$ cat src/rtl/lif_pkg.sv
// Shared definitions for the LIF neuron tile: default counter width,
// decoder state encoding and a width-agnostic saturating increment.
package lif_pkg;

  localparam int CNT_W_DEF = 8;

  typedef enum logic {
    IDLE  = 1'b0,
    COUNT = 1'b1
  } state_e;

  // Callers pass their own ceiling so one function serves every counter width.
  function automatic logic [31:0] sat_inc(input logic [31:0] v, input logic [31:0] max_v);
    return (v >= max_v) ? max_v : v + 32'd1;
  endfunction

endpackage

$ cat src/rtl/spike_edge_det.sv
// Registers a spike line and flags its rising edge, so a level held high
// for many cycles is seen as a single event.
module spike_edge_det (
  input  logic clk,
  input  logic rst_n,
  input  logic spike_i,
  output logic rise_o
);

  logic spike_q;

  always_ff @(posedge clk or negedge rst_n) begin
    if (!rst_n) begin
      spike_q <= 1'b0;
    end else begin
      spike_q <= spike_i;
    end
  end

  assign rise_o = spike_i & ~spike_q;

endmodule

$ cat src/rtl/spike_rate_decoder.sv
// Decodes a spike train into a per-window rising-edge count (rate) and the
// most recent inter-spike interval (isi); every output is a register.
module spike_rate_decoder
  import lif_pkg::*;
#(
  parameter int CNT_W = CNT_W_DEF
) (
  input  logic             clk,
  input  logic             reset_n,
  input  logic             en,
  input  logic             spike,
  input  logic [CNT_W-1:0] win_len,
  output logic [CNT_W-1:0] rate,
  output logic             rate_valid,
  output logic [CNT_W-1:0] isi,
  output logic             isi_valid
);

  localparam logic [CNT_W-1:0] CNT_MAX = '1;

  function automatic logic [CNT_W-1:0] inc_sat(input logic [CNT_W-1:0] v);
    return CNT_W'(sat_inc(32'(v), 32'(CNT_MAX)));
  endfunction

  state_e           state_q, state_d;
  logic [CNT_W-1:0] win_cnt_q, win_cnt_d;
  logic [CNT_W-1:0] spk_cnt_q, spk_cnt_d;
  logic [CNT_W-1:0] isi_tmr_q, isi_tmr_d;
  logic             seen_q, seen_d;
  logic [CNT_W-1:0] rate_q, rate_d;
  logic [CNT_W-1:0] isi_q, isi_d;
  logic             rate_vld_q, rate_vld_d;
  logic             isi_vld_q, isi_vld_d;
  logic             spk_edge;
  logic [CNT_W-1:0] spk_inc;

  spike_edge_det u_edge (
    .clk     (clk),
    .rst_n   (reset_n),
    .spike_i (spike),
    .rise_o  (spk_edge)
  );

  always_ff @(posedge clk or negedge reset_n) begin
    if (!reset_n) begin
      state_q    <= IDLE;
      win_cnt_q  <= '0;
      spk_cnt_q  <= '0;
      isi_tmr_q  <= '0;
      seen_q     <= 1'b0;
      rate_q     <= '0;
      isi_q      <= '0;
      rate_vld_q <= 1'b0;
      isi_vld_q  <= 1'b0;
    end else begin
      state_q    <= state_d;
      win_cnt_q  <= win_cnt_d;
      spk_cnt_q  <= spk_cnt_d;
      isi_tmr_q  <= isi_tmr_d;
      seen_q     <= seen_d;
      rate_q     <= rate_d;
      isi_q      <= isi_d;
      rate_vld_q <= rate_vld_d;
      isi_vld_q  <= isi_vld_d;
    end
  end

  always_comb begin
    state_d    = state_q;
    win_cnt_d  = win_cnt_q;
    spk_cnt_d  = spk_cnt_q;
    isi_tmr_d  = isi_tmr_q;
    seen_d     = seen_q;
    rate_d     = rate_q;
    isi_d      = isi_q;
    rate_vld_d = 1'b0;
    isi_vld_d  = 1'b0;
    spk_inc    = spk_edge ? inc_sat(spk_cnt_q) : spk_cnt_q;

    unique case (state_q)
      IDLE: begin
        spk_cnt_d = '0;
        isi_tmr_d = '0;
        seen_d    = 1'b0;
        if (en) begin
          // win_len of zero wraps to the all-ones count, i.e. 2^CNT_W cycles.
          win_cnt_d = win_len - CNT_W'(1);
          state_d   = COUNT;
        end
      end

      COUNT: begin
        if (!en) begin
          state_d   = IDLE;
          spk_cnt_d = '0;
          isi_tmr_d = '0;
          seen_d    = 1'b0;
        end else begin
          if (win_cnt_q == '0) begin
            rate_d     = spk_inc;
            rate_vld_d = 1'b1;
            spk_cnt_d  = '0;
            win_cnt_d  = win_len - CNT_W'(1);
          end else begin
            win_cnt_d  = win_cnt_q - CNT_W'(1);
            spk_cnt_d  = spk_inc;
          end

          // The first edge after enabling only arms the interval timer.
          if (spk_edge) begin
            isi_tmr_d = CNT_W'(1);
            seen_d    = 1'b1;
            if (seen_q) begin
              isi_d     = isi_tmr_q;
              isi_vld_d = 1'b1;
            end
          end else begin
            isi_tmr_d = inc_sat(isi_tmr_q);
          end
        end
      end

      default: state_d = IDLE;
    endcase
  end

  assign rate       = rate_q;
  assign rate_valid = rate_vld_q;
  assign isi        = isi_q;
  assign isi_valid  = isi_vld_q;

endmodule

$ cat config.mk
export PLATFORM = asap7
export DESIGN_NAME = spike_rate_decoder
export DESIGN_NICKNAME = d
export VERILOG_FILES = /design/src/rtl/lif_pkg.sv /design/src/rtl/spike_edge_det.sv /design/src/rtl/spike_rate_decoder.sv
export SDC_FILE = /design/constraint.sdc
export NUM_CORES = 1
export LEC_CHECK = 0
export ABC_CLOCK_PERIOD_IN_PS = 240
export BUFFER_PORTS_ARGS = -buffer_cell BUFx2_ASAP7_75t_R
export CAP_MARGIN = 20
export CORE_ASPECT_RATIO = 2
export CORE_UTILIZATION = 40
export CORNER = TC
export CTS_CLUSTER_SIZE = 28
export DETAILED_ROUTE_END_ITERATION = 8
export SLEW_MARGIN = 20
export SYNTH_ARGS = -nofsm -noshare
export SYNTH_HDL_FRONTEND = slang
export SYNTH_SLANG_ARGS = --single-unit
$ cat constraint.sdc
# times in ps, capacitances in fF
create_clock -name clk -period 240 [get_ports clk]
set_input_delay 48 -clock clk [delete_from_list [all_inputs] [get_ports clk]]
set_output_delay 48 -clock clk [all_outputs]
set_load 5 [all_outputs]
# Yosys cells after proc, flatten, opt, wreduce, memory -nomap -nowiden
# Cells that the tools add are included.
op_classes:
  n_addsub: 4
  reduce_logical: 4
  mux: 24
  magnitude_cmp: 2
  bitwise: 3
  eq_ne: 3
ops:
  columns: ["op", "n"]
  rows:
  - ["$mux 8", 10]
  - ["$pmux 8 s2", 3]
  - ["$add 8x1->8 const B", 2]
  - ["$ge 8x8->1 const B", 2]
  - ["$sub 8x1->8 const B", 2]
  - ["$mux 1", 10]
  - ["$logic_not 8->1", 1]
  - ["$ne 2x2->1 const B", 2]
  - ["$reduce_and 4->1", 1]
  - ["$ne 3x2->1 const B", 1]
  - ["$reduce_and 3->1", 1]
  - ["$not 1->1", 2]
  - ["$pmux 1 s2", 1]
  - ["$reduce_and 2->1", 1]
  - ["$and 1x1->1", 1]
word_totals:
  output_inout_bits: 18
  in_bits: 12
  reg_bits: 45
  elab_cells: 50

# Depth between registers and ports, before layout
depth:
  depth_word: 6
  depth_mapped: 8
  ltp_nobuf: 4

# Cells and area by module
# Synthesis repeated with hierarchy kept, for this count alone.
hier_totals:
  cells_unflattened: 237
  hier_area_um2: 36.071
modules_own_cells:
  columns: ["mod", "cells_per_inst", "seq_area_each_um2", "area_per_inst_um2", "n_inst"]
  rows:
  - ["spike_rate_decoder", 234, 16.680, 35.502, 1]
  - ["spike_edge_det", 3, 0.379, 0.569, 1]

# Least setup slack after synthesis
# No wires, ideal clock.
synth_timing:
  path_kind: "reg2reg"
  start: "reg win_cnt_q[2]"
  end: "reg rate_q[3] (netlist: rate[3])"
  path_buffers: 3
  setup_slack_ps: -12.1
  setup_time_ps: 22.6
  stages_incl_launch_ff: 8
  synth_period_minus_slack_ps: 252.1
  arrival_ps: 229.5
  t_required_ps: 217.4
  path_cell_list: "DFFASRHQNx1 AND3x1 BUFx6f AND4x1 BUFx6f BUFx12f NOR2x2 AOI21x1"
synth_via:
  elab_chain_cells: 2
synth_rtl:
  columns: ["item", "line", "text"]
  rows:
  - ["start, declared", "spike_rate_decoder.sv:26", "logic [CNT_W-1:0] win_cnt_q, win_cnt_d;"]
  - ["start signal, assigned", "spike_rate_decoder.sv:57", "win_cnt_q <= win_cnt_d;"]
  - ["$logic_not 8->1", "spike_rate_decoder.sv:99", "if (win_cnt_q == '0) begin"]
  - ["$reduce_and 3->1 (no line)", null, null]
  - ["end signal, assigned", "spike_rate_decoder.sv:61", "rate_q <= rate_d;"]
  - ["end, declared", "spike_rate_decoder.sv:30", "logic [CNT_W-1:0] rate_q, rate_d;"]
# Every way passes these cells.
# A chain may end at the register's enable or synchronous reset.

# Final worst setup path
layout_timing:
  start: "reg win_cnt_q[6]"
  end: "reg rate_q[1] (netlist: rate[1])"
# The elaborated chain is that of the path after synthesis.

==> impl_metrics.json <==
{
  "cts_root_buffer": "BUFx4",
  "drive_above_1_share_pct": 40.2,
  "wl_m4_um": 36,
  "worst_slew_pin_slew_ps": 84.1,
  "crit_required_ps": 295,
  "ys_seq_area_share_pct": 45.4,
  "dr_total_vias": 2519,
  "worstHoldStart": "spike",
  "worstSetupPathType": "flip-flop to flip-flop",
  "wl_m3_um": 388,
  "synth-main-ff-cell": "DFFASRHQNx1",
  "port_buffers": 29,
  "reg2reg_from": "win_cnt_q[6]",
  "fp.dieH_um": 15.7,
  "diodes": 0,
  "clk_pin_slew_ps": 27,
  "ys_ff_latch": 45,
  "grt.overflow.total": 0,
  "htreeDepth": 2,
  "numCtsBuffers": 5,
  "power.total_uw": 444,
  "yosys_warnings": 1,
  "maxCapViolCount": 0,
  "power.density_nw_per_um2": 9330,
  "fin_crit_ps": 233,
  "ios": 30,
  "yosysMostFrequentCell": "DFFASRHQNx1",
  "path_max_fanout": 12,
  "setup_violations": 0,
  "peakVddDrop_mv": 3.01,
  "clock-sinks": 45,
  "rsz0062_at_grt": "false",
  "grt_pass1_vias": 2487,
  "ys_top_cells_by_count": "DFFASRHQNx1, INVx1, AND2x2, AOI21x1, OA21x2",
  "grt_use_total_pct": 6.27,
  "drt-m2-wl_um": 212,
  "finalCritPeriodShare_pct": 97.1,
  "core_area_um2": 91.9,
  "gp_congestion": 0.503,
  "async_flop_share_pct": 100,
  "area_delta_synth_final_pct": 26.5,
  "clk_latency_ps": 58,
  "status": "complete, no violations",
  "cts_tree": "built",
  "drtIter0Drc": 18,
  "finalSetupTns_ps": 0,
  "wl_um": 659,
  "p_leak_uw": 0.0352,
  "wl_per_cell_um": 1.45,
  "place_hpwl_um": 520,
  "synth_area_um2": 37.6,
  "crit_start": "win_cnt_q[6]",
  "antenna_left": 0,
  "synthTopCellsByArea": "DFFASRHQNx1, AOI21x1, OA21x2",
  "nets": 364,
  "synth_top_area_cell": "DFFASRHQNx1",
  "synth_cells": 246,
  "start_kind": "flip-flop",
  "grt_max_degree": 29,
  "cp-end-kind": "flip-flop",
  "fp-row-count": 50,
  "max_freq_mhz": 4290,
  "utilization_pct": 51.8,
  "hold_violations": 0,
  "fin_worst_skew_ps": 3.47,
  "viasPerCell": 5.56,
  "yosysTopAreaCellShare_pct": 45.4,
  "grt_pass1_wl_mm": 1.12,
  "detail_route.first_pass.iterations": 3,
  "die_area_um2": 139,
  "avgSynthCellArea_um2": 0.153,
  "drc": 0,
  "synth_cell_types": 37,
  "arrival_ps": 288,
  "die_w_um": 8.85,
  "maxSlewHeadroom_pct": 73.7,
  "worstHoldPathType": "input pin to flip-flop",
  "clockBufferDepth": 2,
  "initial_core_util_pct": 40.9,
  "slew_violations": 0
}
kinds of logic (layout without fill, tap and decap cells):
kind of cell,after synthesis,count (layout),share of synthesized area (%)
flops,45,45,45.4
xor+xnor,9,9,3.84
simple gates,80,80,21.7
buf+inv,45,108,7.95
other cells,1,45,0.116
compound gates,66,66,21.0
area by class of cell:
| cell class | instances | area, um2 |
|---|---|---|
| Sequential cell | 45 | 17.1 |
| Tie cell | 45 | 1.97 |
| Tap cell | 100 | 2.92 |
| Timing Repair Buffer | 69 | 5.88 |
| Clock inverter | 3 | 0.262 |
| Fill cell | 514 | 44.3 |
| Clock buffer | 5 | 0.510 |
| Multi-Input combinational cell | 155 | 17.5 |
| Inverter | 31 | 1.41 |
report_power, final:
part           internal (uW)  leakage (uW)  switching, uW
combinational           55.1        0.0266           72.5
sequential               183       0.00765           11.0
clock                   44.4      0.000904           77.8
cells in the final DEF (no fill, tap or decap), types with 2 or more instances in the layout:
cell type and count:
AND2x2 15, AND3x1 9, AND4x1 2, AND4x2 3, AO21x1 10, AO21x2 4
AO31x2 2, AOI21x1 15, AOI22x1 3, BUFx2 31, BUFx3 33, BUFx4 5
BUFx6f 5, DFFASRHQNx1 45, INVx1 28, INVx2 2, INVx3 3, NAND2x1 9
NOR2x1 8, NOR2x2 5, NOR3x1 4, OA211x2 4, OA21x2 13, OA31x2 2
OAI21x1 9, OR2x2 2, OR3x1 11, OR4x1 4, OR5x1 6, TIEHIx1 45
XNOR2x2 5, XOR2x2 4
sequential cells by signal, summed over array words and instances, names as in the netlist:
register        cells
isi                 8
isi_tmr_q           8
rate                8
spk_cnt_q           8
win_cnt_q           8
isi_valid           1
rate_valid          1
seen_q              1
state_q             1
u_edge.spike_q      1
routing by layer:
| metal | global-route usage, % | vias up | part of all wire [%] |
|---|---|---|---|
| M1 | - | 1004 | - |
| M2 | 11.1 | 1407 | 32 |
| M3 | 14.8 | 90 | 59 |
| M4 | 1.65 | 18 | 5.5 |
| M5 | 2.44 | 0 | 3.3 |
| M6 | 0 | 0 | 0 |
| M7 | 0 | - | 0 |
worst max-delay path, stage by stage (launching register included):
cell and delay [ps]:
DFFASRHQNx1 70, AND5x2 48, AND4x1 42, BUFx6f 29
NOR2x1 12, AO21x2 26
path summary, 6_finish.rpt:
check                                      end  slack (ps)  cells after the start
worst max-delay path                   rate[1]           7                      5
worst min-delay path            u_edge.spike_q           8                      2
worst max register to register         rate[1]           7                      5
worst min register to register          seen_q          57                      1
max in group asynchronous              rate[1]         155                      3
min in group asynchronous         isi_tmr_q[1]          10                      2
per-stage QoR:
stage / std cells / worst slack [ps] / hold WS (ps) / instance area, um2
final: 453 / 6.94 / 7.99 / 47.5
after global routing: 453 / 1.18 / 5.47 / 47.5
after CTS: 452 / 1.77 / 7.16 / 47.4
after detailed placement: 442 / -1.32 / 57.7 / 46.5
after global placement: 442 / 0.428 / 57.4 / 46.5
after floorplan: 290 / -11.1 / 26.8 / 39.5
what timing repair did:
action                                  in CTS  in global routing
gates resized for setup                      0                  1
hold buffers                                 2                  0
setup buffers                                0                  1
endpoints found under the setup margin       0                  8
hold endpoints to repair                    18                  0
No activity file was read; power rests on OpenSTA's default activity.
